<file path="config.mk">
export PLATFORM = ihp-sg13g2
export DESIGN_NAME = dot_matrix_cursor
export DESIGN_NICKNAME = d
export VERILOG_FILES = /design/src/rtl/dm_pkg.sv /design/src/rtl/dm_key_repeat.sv /design/src/rtl/dot_matrix_cursor.sv
export SDC_FILE = /design/constraint.sdc
export NUM_CORES = 1
export LEC_CHECK = 0
export BUFFER_PORTS_ARGS = -buffer_cell sg13g2_buf_2
export CAP_MARGIN = 20
export CORE_MARGIN = 20
export CORE_UTILIZATION = 30
export CTS_BUF_LIST = sg13g2_buf_4
export CTS_CLUSTER_DIAMETER = 40
export CTS_CLUSTER_SIZE = 7
export DETAILED_ROUTE_END_ITERATION = 10
export PLACE_DENSITY_LB_ADDON = 0.08
export SYNTH_ARGS = -nofsm -noshare
export SYNTH_HDL_FRONTEND = slang
export SYNTH_SLANG_ARGS = --single-unit
</file>
<file path="constraint.sdc">
create_clock -name clk -period 1.9 [get_ports clk]
set_input_delay 0.19 -clock clk [delete_from_list [all_inputs] [get_ports clk]]
set_output_delay 0.19 -clock clk [all_outputs]
set_load 0.005 [all_outputs]
</file>
<file path="src/rtl/dm_pkg.sv">
// Shared types and width helpers for the dot-matrix cursor controller.
// Key vectors are packed {up, right, down, left}.
package dm_pkg;

    typedef enum logic {
        DM_OFF = 1'b0,
        DM_RUN = 1'b1
    } dm_state_t;

    typedef enum logic [2:0] {
        DIR_NONE  = 3'd0,
        DIR_UP    = 3'd1,
        DIR_RIGHT = 3'd2,
        DIR_DOWN  = 3'd3,
        DIR_LEFT  = 3'd4
    } dm_dir_t;

    localparam logic [3:0] KEY_UP    = 4'b1000;
    localparam logic [3:0] KEY_RIGHT = 4'b0100;
    localparam logic [3:0] KEY_DOWN  = 4'b0010;
    localparam logic [3:0] KEY_LEFT  = 4'b0001;

    // Width of a counter or index spanning n values, never narrower than one bit.
    function automatic int dm_width(input int n);
        return (n > 1) ? $clog2(n) : 1;
    endfunction

endpackage

</file>
<file path="src/rtl/dm_key_repeat.sv">
// Key history, single-key press detection and held-key auto-repeat.
// o_move is a one-cycle strobe; o_dir names the key that caused it.
module dm_key_repeat
    import dm_pkg::*;
#(
    parameter int REPEAT_CYCLES = 0
) (
    input  logic      clk,
    input  logic      rst,
    input  logic      i_en,
    input  logic [3:0] i_keys,
    output logic      o_move,
    output dm_dir_t   o_dir
);

    localparam int CNTW = dm_width(REPEAT_CYCLES);
    localparam logic [CNTW-1:0] CNT_LAST =
        (REPEAT_CYCLES > 0) ? CNTW'(REPEAT_CYCLES - 1) : '0;

    logic [3:0]      r_keys_prev;
    logic [3:0]      r_held;
    logic            r_armed;
    logic [CNTW-1:0] r_cnt;

    logic    w_single;
    logic    w_press;
    logic    w_hold;
    logic    w_tick;
    dm_dir_t w_dir;

    assign w_single = (i_keys != 4'd0) && ((i_keys & (i_keys - 4'd1)) == 4'd0);
    assign w_press  = w_single && ((i_keys & ~r_keys_prev) != 4'd0);
    // Repeat only continues a hold that began with a real press while enabled.
    assign w_hold   = w_single && r_armed && (i_keys == r_held);
    assign w_tick   = (REPEAT_CYCLES > 0) && w_hold && (r_cnt == CNT_LAST);

    always_comb begin
        w_dir = DIR_NONE;
        case (i_keys)
            KEY_UP:    w_dir = DIR_UP;
            KEY_RIGHT: w_dir = DIR_RIGHT;
            KEY_DOWN:  w_dir = DIR_DOWN;
            KEY_LEFT:  w_dir = DIR_LEFT;
            default:   w_dir = DIR_NONE;
        endcase
    end

    assign o_move = i_en && (w_press || w_tick);
    assign o_dir  = o_move ? w_dir : DIR_NONE;

    always_ff @(posedge clk) begin
        if (rst) begin
            r_keys_prev <= 4'd0;
            r_held      <= 4'd0;
            r_armed     <= 1'b0;
            r_cnt       <= '0;
        end else begin
            r_keys_prev <= i_keys;
            if (!i_en) begin
                r_armed <= 1'b0;
                r_cnt   <= '0;
            end else if (w_press) begin
                r_armed <= 1'b1;
                r_held  <= i_keys;
                r_cnt   <= '0;
            end else if (w_hold) begin
                r_cnt <= w_tick ? '0 : r_cnt + CNTW'(1);
            end else begin
                r_armed <= 1'b0;
                r_cnt   <= '0;
            end
        end
    end

endmodule

</file>
<file path="src/rtl/dot_matrix_cursor.sv">
// Cursor controller for a ROWS x COLS dot matrix: power FSM, wrapping cursor,
// trail memory and registered mat encoder. mat bit r*COLS+c is row r, column c.
module dot_matrix_cursor
    import dm_pkg::*;
#(
    parameter int ROWS          = 4,
    parameter int COLS          = 4,
    parameter int REPEAT_CYCLES = 0,
    localparam int RW           = dm_width(ROWS),
    localparam int CLW          = dm_width(COLS),
    localparam int NCELL        = ROWS * COLS
) (
    input  logic             clk,
    input  logic             rst,
    input  logic             power,
    input  logic             up,
    input  logic             right,
    input  logic             down,
    input  logic             left,
    input  logic             trail,
    input  logic             clear,
    output logic [NCELL-1:0] mat,
    output logic [RW-1:0]    row,
    output logic [CLW-1:0]   col,
    output dm_state_t        o_dbg_state
);

    localparam logic [NCELL-1:0] CELL0 = NCELL'(1);

    dm_state_t        r_state;
    logic [RW-1:0]    r_row;
    logic [CLW-1:0]   r_col;
    logic [NCELL-1:0] r_mem;
    logic             r_started;
    logic [NCELL-1:0] r_mat;

    dm_state_t        w_state_next;
    logic [RW-1:0]    w_row_next;
    logic [CLW-1:0]   w_col_next;
    logic [NCELL-1:0] w_mem_next;
    logic             w_started_next;
    logic [NCELL-1:0] w_mat_next;
    logic [NCELL-1:0] w_cell;
    logic             w_step;
    logic             w_en;
    logic             w_move;
    dm_dir_t          w_dir;

    assign w_en = (r_state == DM_RUN) && power;

    dm_key_repeat #(
        .REPEAT_CYCLES(REPEAT_CYCLES)
    ) u_keys (
        .clk    (clk),
        .rst    (rst),
        .i_en   (w_en),
        .i_keys ({up, right, down, left}),
        .o_move (w_move),
        .o_dir  (w_dir)
    );

    // A clear on the same edge as a move wins and the move is dropped.
    assign w_step = w_move && !clear;

    always_comb begin
        w_state_next   = r_state;
        w_row_next     = r_row;
        w_col_next     = r_col;
        w_mem_next     = r_mem;
        w_started_next = r_started;
        w_cell         = '0;
        w_mat_next     = '0;

        case (r_state)
            DM_OFF:  if (power) w_state_next = DM_RUN;
            DM_RUN:  if (!power) w_state_next = DM_OFF;
            default: w_state_next = DM_OFF;
        endcase

        if (!power) begin
            w_row_next     = '0;
            w_col_next     = '0;
            w_mem_next     = '0;
            w_started_next = 1'b0;
        end else begin
            if (w_step) begin
                case (w_dir)
                    DIR_UP:    w_row_next = (r_row == '0) ? RW'(ROWS - 1) : r_row - RW'(1);
                    DIR_DOWN:  w_row_next = (r_row == RW'(ROWS - 1)) ? '0 : r_row + RW'(1);
                    DIR_LEFT:  w_col_next = (r_col == '0) ? CLW'(COLS - 1) : r_col - CLW'(1);
                    DIR_RIGHT: w_col_next = (r_col == CLW'(COLS - 1)) ? '0 : r_col + CLW'(1);
                    default:   ;
                endcase
            end
            w_cell = CELL0 << (int'(w_row_next) * COLS + int'(w_col_next));
            // The first trail-enabled cycle marks the cell the cursor is sitting on.
            if (clear)
                w_mem_next = '0;
            else if (trail && (w_step || !r_started))
                w_mem_next = r_mem | w_cell;
            w_started_next = r_started | trail;
            w_mat_next     = w_cell | (trail ? w_mem_next : '0);
        end
    end

    always_ff @(posedge clk) begin
        if (rst) begin
            r_state   <= DM_OFF;
            r_row     <= '0;
            r_col     <= '0;
            r_mem     <= '0;
            r_started <= 1'b0;
            r_mat     <= '0;
        end else begin
            r_state   <= w_state_next;
            r_row     <= w_row_next;
            r_col     <= w_col_next;
            r_mem     <= w_mem_next;
            r_started <= w_started_next;
            r_mat     <= w_mat_next;
        end
    end

    assign mat         = r_mat;
    assign row         = r_row;
    assign col         = r_col;
    assign o_dbg_state = r_state;

endmodule

</file>
==> metrics.yaml, run 1 <==
sta:
  min_period_ns: 1.499
  tns_ns: 0
  fmaxAchievable_ghz: 0.6671
  setup_viol: 0
  drv_fanout: 0
  min_period_over_period: 0.7890
  rsz0062_at_grt: "false"
  hold_viol: 0
  tightest_slew_ns: 0.2754
  final-max-slew-violation-count: 0
  fin_hold_ws_ns: 0.1034
  max_slew_margin: 0.8902
  skew_ns: 0.004887
synthesis:
  synth_ff_type: "dfrbpq_1"
  postSynthAreaPerCell_um2: 18.69
  synthMuxAreaShare: 0.01751
  syn_area_um2: 3420
  synth.area.top_cells: "dfrbpq_1, o21ai_1, nand2_1"
  ys_warn_count: 1
  synth_cell_types: 29
  yosysTopAreaCellShare: 0.6016
  yosys.area_share.simple: 0.2175
  synth_top_area_cell: "dfrbpq_1"
  syn_inst: 183
  synth_comb_area_leader: "simple AND/OR/NAND/NOR gates"
  ys_ff_latch: 42
  post_synth_xor_area_fraction: 0.02546
  synth-compound-area-share: 0.1013
  seq_area_frac_synth: 0.6016
pwr:
  ir_drop_v: 0.005824
  pwr_density_cell_nw_per_um2: 402.6
  leakage_nw: 430.2
clock_network:
  cts_buffer_depth: 2
  h-tree-depth: 3
  clock_latency_ns: 0.23
  numCtsBuffers: 9
  cts_setup_buffers: 0
  cts_resized: 0
  cts_tree: "built"
  ctsRootBufferMaster: "buf_4"
  cts_hold_repair.buffers: 0
  clock-sinks: 42
  clk_pin_slew_ns: 0.05
placed_design:
  port-buffer-count: 29
  place.gp.congestion: 0.4989
  dp_hpwl_um: 4449
finish:
  drive_gt1_frac: 0.1815
  layout.nets: 275
  synthToLayoutAreaGrowth_pct: 19.89
  antenna_cells: 0
worst_setup_path:
  critPathMaxStageDelay_ns: 0.24
  path_cells: "nand3b_1, nor4_1, nand2_1, xor2_1, nand2b_2, nand2b_1, o21ai_1"
  arrival_ns: 1.59
  required_ns: 1.99
  crit_path_end_kind: "flip-flop"
  cp-start-kind: "flip-flop"
  crit_fanout: 6
  critPathSlowestCell: "xor2_1"
  path_class: "reg -> reg"
floorplan:
  row_count: 27
  die_h_um: 146.8
  ios: 30
  die_w_um: 146.8
  taps: 0
  start_util: 0.3145
  fp.coreArea_um2: 10880
  die_area_um2: 21540
routing:
  via_per_inst: 5.144
  dr_total_vias: 1389
  drc: 0
  wl_um: 5862
  drtPass1Iterations: 4
  dr.first_iter.drc_count: 57
  routedWlPerCell_um: 21.71
  ant_nets: 0
grt:
  grt_pass1_wl_um: 9583
  first_global_vias: 1491
  grt_overflow: 0
  antenna_found_initial: 0
  track_usage: 0.04090
  grt_max_degree: 9
hold_path:
  hold_path_class: "in -> reg"
outcome:
  status: "completed"
flow_run:
  cap_violations: 0
[synthesized netlist by cell type, types with 3 or more instances]
cell      count
nand3_1       3
nor2_1        7
buf_8         3
inv_1         3
nor2b_1       5
nand2b_1     11
and2_1        4
mux2_2        3
o21ai_1      34
dfrbpq_1     42
xnor2_1       3
nand2b_2      6
xor2_1        3
nand2_1      37
[per-layer routing]
metal   track usage  routed length [um]  vias up
Metal1            -                   -      772
Metal2      0.09583                2992      597
Metal3      0.07059                2769       20
Metal4            0                 100        0
Metal5            0                   0        -
[worst paths after layout]
check	startpoint	endpoint	slack, ns	cells past startpoint
setup / recovery	o_dbg_state	mat[3]	0.40	7
hold / removal	rst	u_keys.r_keys_prev[3]	0.10	2
setup reg to reg	o_dbg_state	mat[3]	0.40	7
hold reg to reg	r_mem[8]	r_mem[8]	0.28	2
[worst max-delay path: cells and delay by family (launching register included)]
| kind | cells | cell delay [ns] |
|---|---|---|
| AND/OR/NAND/NOR | 5 | 0.79 |
| XOR/XNOR | 1 | 0.24 |
| flip-flops | 1 | 0.19 |
| AO/OA/AOI/OAI | 1 | 0.13 |
[state kept, by name (all words and copies together), names as in the netlist]
| register | flops |
|---|---|
| col | 2 |
| u_keys.r_keys_prev | 4 |
| mat | 16 |
| o_dbg_state | 1 |
| r_started | 1 |
| r_mem | 16 |
| row | 2 |
[stage by stage]
stage / setup WS [ns] / total power (W) / cell area [um2] / util / std cells
2_1_floorplan: 0.4975 / 0.001263 / 3718 / - / 224
3_3_place_gp: 0.2359 / 0.001277 / 3937 / 0.3620 / 255
3_5_place_dp: 0.2783 / 0.001277 / 3937 / 0.3620 / 255
4_1_cts: 0.3849 / 0.001670 / 4101 / 0.3770 / 270
5_1_grt: 0.2211 / 0.001715 / 4101 / 0.3770 / 270
6_report: 0.4010 / 0.001651 / 4101 / 0.3770 / 270
[where the power goes]
part / switching (W) / internal [W] / total [W]
Sequential: 0.00000174 / 0.00120 / 0.00120
Combinational: 0.0000367 / 0.0000223 / 0.0000590
Clock: 0.000206 / 0.000183 / 0.000390
Total: 0.000244 / 0.00141 / 0.00165
[kinds of logic (layout without fill, tap and decap cells)]
| kind of cell | count (synthesis) | count (layout) |
|---|---|---|
| AND/OR/NAND/NOR | 85 | 85 |
| XOR/XNOR | 6 | 6 |
| flip-flops | 42 | 42 |
| AO/OA/AOI/OAI | 37 | 37 |
| other | 1 | 42 |
| multiplexers | 3 | 3 |
| buffers and inverters | 9 | 55 |
[cell type report]
class | count | area, um2
Inverter | 3 | 16.33
Fill cell | 735 | 6775
Clock buffer | 9 | 130.6
Multi-Input combinational cell | 131 | 1237
Tie cell | 42 | 304.8
Sequential cell | 42 | 2058
Clock inverter | 6 | 32.66
Timing Repair Buffer | 37 | 321.1
[cell usage in the layout, fill, tap and decap left out, drive strengths merged]
cell type / n
inv: 9
mux2: 3
or3: 1
nor2b: 5
nand3b: 2
nand3: 3
nand2b: 17
nand4: 1
nor2: 8
a221oi: 1
xnor2: 3
nand2: 38
a21o: 1
a22oi: 1
nor3: 2
o21ai: 34
buf: 46
or2: 2
nor4: 2
and2: 4
dfrbpq: 42
tiehi: 42
xor2: 3
(Power assumes the default switching activity.)
==> run 2, diff against run 1 <==
Clock period 1.9 ns to 1.4 ns, I/O delays scaled along.
==> run 2 against run 1 <==
  * The run now ends with setup timing unresolved
  * Sequential share of layout area down 4.2 points
  * Maximum frequency grew 7.0%
  * Critical path type unchanged
  * Global-route usage hardly changed
  * Critical endpoint is now r_mem[11]
  * Largest power group unchanged
==> metrics.yaml, run 2 (synthesized netlist as in run 1, its figures left out) <==
outcome:
  status: "finished with violations"
  violations: "setup timing"
grt:
  first_global_vias: 1538
  grt_overflow: 0
  antenna_found_initial: 0
  grt_max_degree: 9
  track_usage: 0.04122
  grt_pass1_wl_um: 9684
worst_setup_path:
  critPathSlowestCell: "mux2_2"
  ff2ff_setup_slack_ns: -0.0009
  crit_top_cell: "mux2_2"
  path_class: "reg -> reg"
  crit_buf_inv: 2
  arrival_ns: 1.50
  path_cells: "nand3b_1, buf_4, a21o_1, a221oi_1, mux2_2, mux2_2, nand2b_1, buf_2, o21ai_1"
  reg2reg_to: "r_mem[11]"
  reg2reg_depth: 9
  cp_top_family: "multiplexers"
  crit_fanout: 3
  r2r-start: "o_dbg_state"
  crit_path_end_kind: "flip-flop"
  critPathMaxStageDelay_ns: 0.23
  required_ns: 1.50
  cp-start-kind: "flip-flop"
sta:
  drv_fanout: 0
  final-max-slew-violation-count: 0
  hold_viol: 0
  setup_viol: 1
  max_slew_margin: 0.9138
  min_period_ns: 1.401
  layout_setup_ws_ns: -0.0008646
  fin_hold_ws_ns: 0.05155
  tns_ns: -0.0008646
  skew_ns: 0.006232
  min_period_over_period: 1.001
  tightest_slew_ns: 0.2161
  fmaxAchievable_ghz: 0.7138
  rsz0062_at_grt: "true"
finish:
  layout.cells.non_filler: 306
  layout_common_cells: "dfrbpq_1, tiehi, nand2_1, buf_2, o21ai_1"
  antenna_cells: 0
  drive_gt1_frac: 0.2222
  layout.nets: 311
  synthToLayoutAreaGrowth_pct: 30.77
routing:
  wl_metal3_um: 2766
  dr_wl_metal4_um: 28
  wl_metal2_um: 3339
  dr.first_iter.drc_count: 73
  routedWlPerCell_um: 20.05
  wl_um: 6135
  ant_nets: 0
  top_layer: "Metal4"
  drtPass1Iterations: 4
  via_per_inst: 4.797
  dr_total_vias: 1468
  drc: 0
clock_network:
  cts_tree: "built"
  ctsRootBufferMaster: "buf_4"
  h-tree-depth: 3
  clock_latency_ns: 0.23
  cts_hold_repair.buffers: 0
  clk_pin_slew_ns: 0.05
  clock-sinks: 42
  cts_buffer_depth: 2
  numCtsBuffers: 9
pwr:
  p_comb_frac: 0.043
  p_sw_w: 0.0003366
  swShare: 0.1492
  seq_power_share: 0.723
  p_int_w: 0.001920
  ir_drop_v: 0.004701
  power_frac_clock: 0.234
  pwr_density_cell_nw_per_um2: 504.6
  leakage_nw: 417.7
hold_path:
  min_from: "rst"
  hold_end: "u_keys.r_keys_prev[0]"
  hold_path_class: "in -> reg"
  whs_path_depth: 2
placed_design:
  port-buffer-count: 29
  place.gp.congestion: 0.4959
  dp_hpwl_um: 4507
  dp.cells: 281
  dpl_worst_slack_ns: -0.1131
floorplan:
  start_util: 0.3145
  die_w_um: 146.8
  fp.coreArea_um2: 10880
  die_h_um: 146.8
  die_area_um2: 21540
  ios: 30
  taps: 0
  row_count: 27
flow_run:
  cap_violations: 0
-- run 2: changes by cell type in the layout (fill, tap and decap cells not counted) --
cell      delta
buf_8        +1
buf_4        +6
nand2b_2     +3
nor4_2       +2
nand2b_1     -3
buf_2        +7
buf_1       +22
nor4_1       -2
-- run 2: worst max-delay path by stage --
stage | startpoint | end | slack, ns | depth (start not counted)
global route | o_dbg_state | r_mem[10] | -0.13 | 9
CTS | o_dbg_state | mat[2] | -0.007 | 9
finish | o_dbg_state | r_mem[11] | -0.0009 | 9
global placement | right | r_mem[8] | -0.10 | 10
detailed placement | right | r_mem[8] | -0.11 | 10
floorplan | right | r_mem[12] | 0.05 | 8
-- run 2: power groups by stage --
stage	registers, W	clock network, W	logic, W
floorplan	0.00165	0	0.0000619
global placement	0.00165	0	0.0000925
detailed placement	0.00165	0	0.0000924
CTS	0.00163	0.000559	0.0000936
global route	0.00163	0.000606	0.000110
finish	0.00163	0.000528	0.0000978
-- run 2: what timing repair did --
item	in CTS	in global routing
setup endpoints to repair	15	33
setup buffers	8	2
pin swaps	3	14
gates resized for setup	0	6
-- run 2: area by class of cell --
class / count / area [um2]
multi-input cells: 131 / 1276
inverters: 3 / 16.33
repair buffers: 73 / 655.0
clock buffers: 9 / 130.6
tie cells: 42 / 304.8
fillers: 694 / 6403
clock inverters: 6 / 32.66
flip-flops and latches: 42 / 2058
-- run 2: metrics by stage --
step	utilization	area (um2)	total power, W
floorplan	-	3718	0.001714
global placement	0.3825	4160	0.001745
detailed placement	0.3825	4160	0.001745
CTS	0.4041	4394	0.002282
global route	0.4112	4473	0.002344
finish	0.4112	4473	0.002257
-- run 2: per-layer routing --
metal / vias up / global-route usage
Metal5: - / 0
Metal4: 0 / 0
Metal3: 9 / 0.06653
Metal2: 617 / 0.1027
Metal1: 842 / -
==> run 3, diff against run 2 <==
Settings changed: PLACE_DENSITY_LB_ADDON 0.08 to not set.
==> run 3 against run 2 <==
  * The run still ends with setup timing unresolved
  * Via count rose by 2.5%
  * Worst hold slack improved by 0.0089 ns
  * Sequential power barely moved
  * Critical path depth did not move
  * Die area did not move
  * Maximum frequency fell by 0.42%
  * Worst setup slack got worse by 0.0059 ns
  * Wire length fell by 1.2%
  * Clock power barely moved
  * Register-to-register slack barely moved
  * Largest power group unchanged
==> metrics.yaml, run 3 (synthesized netlist as in run 1, its figures left out) <==
outcome:
  status: "finished with violations"
  violations: "setup timing"
pwr:
  leakage_nw: 412.8
  ir_drop_v: 0.006224
  power_w: 0.002254
  pwr_density_cell_nw_per_um2: 502.2
flow_run:
  cap_violations: 0
sta:
  rsz0062_at_grt: "true"
  hold_viol: 0
  tightest_slew_ns: 0.2289
  setup_viol: 1
  fmaxAchievable_ghz: 0.7109
  max_slew_margin: 0.9087
  skew_ns: 0.007392
  min_period_over_period: 1.005
  tns_ns: -0.006739
  drv_fanout: 0
  layout_setup_ws_ns: -0.006739
  final-max-slew-violation-count: 0
  min_period_ns: 1.407
finish:
  layout_common_cells: "dfrbpq_1, tiehi, buf_2, nand2_1, buf_1"
  fill_cells: 703
  layout.cells.non_filler: 308
  drive_gt1_frac: 0.2305
  finish.utilization: 0.4127
  layout.nets: 313
  antenna_cells: 0
  synthToLayoutAreaGrowth_pct: 31.25
grt:
  grt_pass1_wl_um: 9223
  grt_overflow: 0
  grt_max_degree: 9
  track_usage: 0.03936
  antenna_found_initial: 0
  first_global_vias: 1558
floorplan:
  die_area_um2: 21540
  fp.coreArea_um2: 10880
  die_h_um: 146.8
  die_w_um: 146.8
  ios: 30
  row_count: 27
  start_util: 0.3145
  taps: 0
worst_setup_path:
  arrival_ns: 1.50
  cp-start-kind: "flip-flop"
  crit_path_end_kind: "flip-flop"
  r2r-start: "o_dbg_state"
  path_class: "reg -> reg"
  crit_fanout: 4
  reg2reg_depth: 9
  required_ns: 1.49
  ff2ff_setup_slack_ns: -0.007
  reg2reg_to: "mat[7]"
clock_network:
  cts_buffer_depth: 2
  h-tree-depth: 3
  numCtsBuffers: 9
  clk_pin_slew_ns: 0.05
  clock-sinks: 42
  clock_latency_ns: 0.23
  cts_tree: "built"
  ctsRootBufferMaster: "buf_4"
routing:
  via_per_inst: 4.883
  dr.first_iter.drc_count: 74
  wl_um: 6062
  routedWlPerCell_um: 19.68
  drc: 0
  dr_total_vias: 1504
  drtPass1Iterations: 4
  ant_nets: 0
placed_design:
  dpl_worst_slack_ns: -0.1153
  place.gp.congestion: 0.5094
  dp_hpwl_um: 4518
  port-buffer-count: 29
  dp.cells: 280
hold_path:
  hold_end: "u_keys.r_keys_prev[3]"
  whs_path_depth: 2
  hold_path_class: "in -> reg"
  min_from: "rst"
## run 3: cell count changes in the layout (fill, tap and decap cells not counted), sizes merged
cell,previous run,this run
buf,82,84
## run 3: worst max path at each step
stage | from | end | slack, ns | cells after the start
after global routing | o_dbg_state | mat[7] | -0.12 | 9
after global placement | right | r_mem[10] | -0.09 | 8
after CTS | o_dbg_state | r_mem[11] | -0.04 | 7
after floorplan | right | r_mem[12] | 0.05 | 8
final | o_dbg_state | mat[7] | -0.007 | 9
after detailed placement | down | r_mem[11] | -0.12 | 8
## run 3: per-layer routing
metal	track usage	routed length, um	vias up
Metal1	-	-	845
Metal2	0.09325	3194	638
Metal3	0.06718	2715	21
Metal4	0	152	0
Metal5	0	0	-
## run 3: worst max-delay path: stages (launching register included)
cell,delay [ns]
dfrbpq_1,0.19
nand3b_1,0.12
buf_2,0.13
nor4_2,0.12
nand2_1,0.08
xor2_1,0.12
buf_2,0.12
or2_1,0.14
nand2b_2,0.15
o21ai_1,0.11
## run 3: timing repair
item / 4_1_cts / 5_1_grt
cloned: 0 / 0
pin swaps: 8 / 23
hold buffers: 0 / 0
gates resized for setup: 3 / 12
endpoints found under the setup margin: 17 / 32
setup buffers: 6 / 8
## run 3: power breakdown
part | switching (W) | total (W) | internal, W
clock | 0.000277 | 0.000527 | 0.000249
sequential | 0.00000236 | 0.00163 | 0.00163
combinational | 0.0000552 | 0.0000959 | 0.0000407
total | 0.000335 | 0.00225 | 0.00192
## run 3: cell type report
class | instances | area (um2) | area share
multi-input combinational | 131 | 1305 | 0.2906
tie | 42 | 304.8 | 0.06791
clock buffer | 9 | 130.6 | 0.02910
clock inverter | 6 | 32.66 | 0.007276
timing repair buffer | 75 | 642.3 | 0.1431
sequential | 42 | 2058 | 0.4584
inverter | 3 | 16.33 | 0.003638
## run 3: stage by stage
stage               area, um2  hold WS [ns]
finish                   4489       0.06044
global route             4489       0.04097
CTS                      4364       0.05076
detailed placement       4130        0.2762
global placement         4130        0.2715
floorplan                3718        0.1928
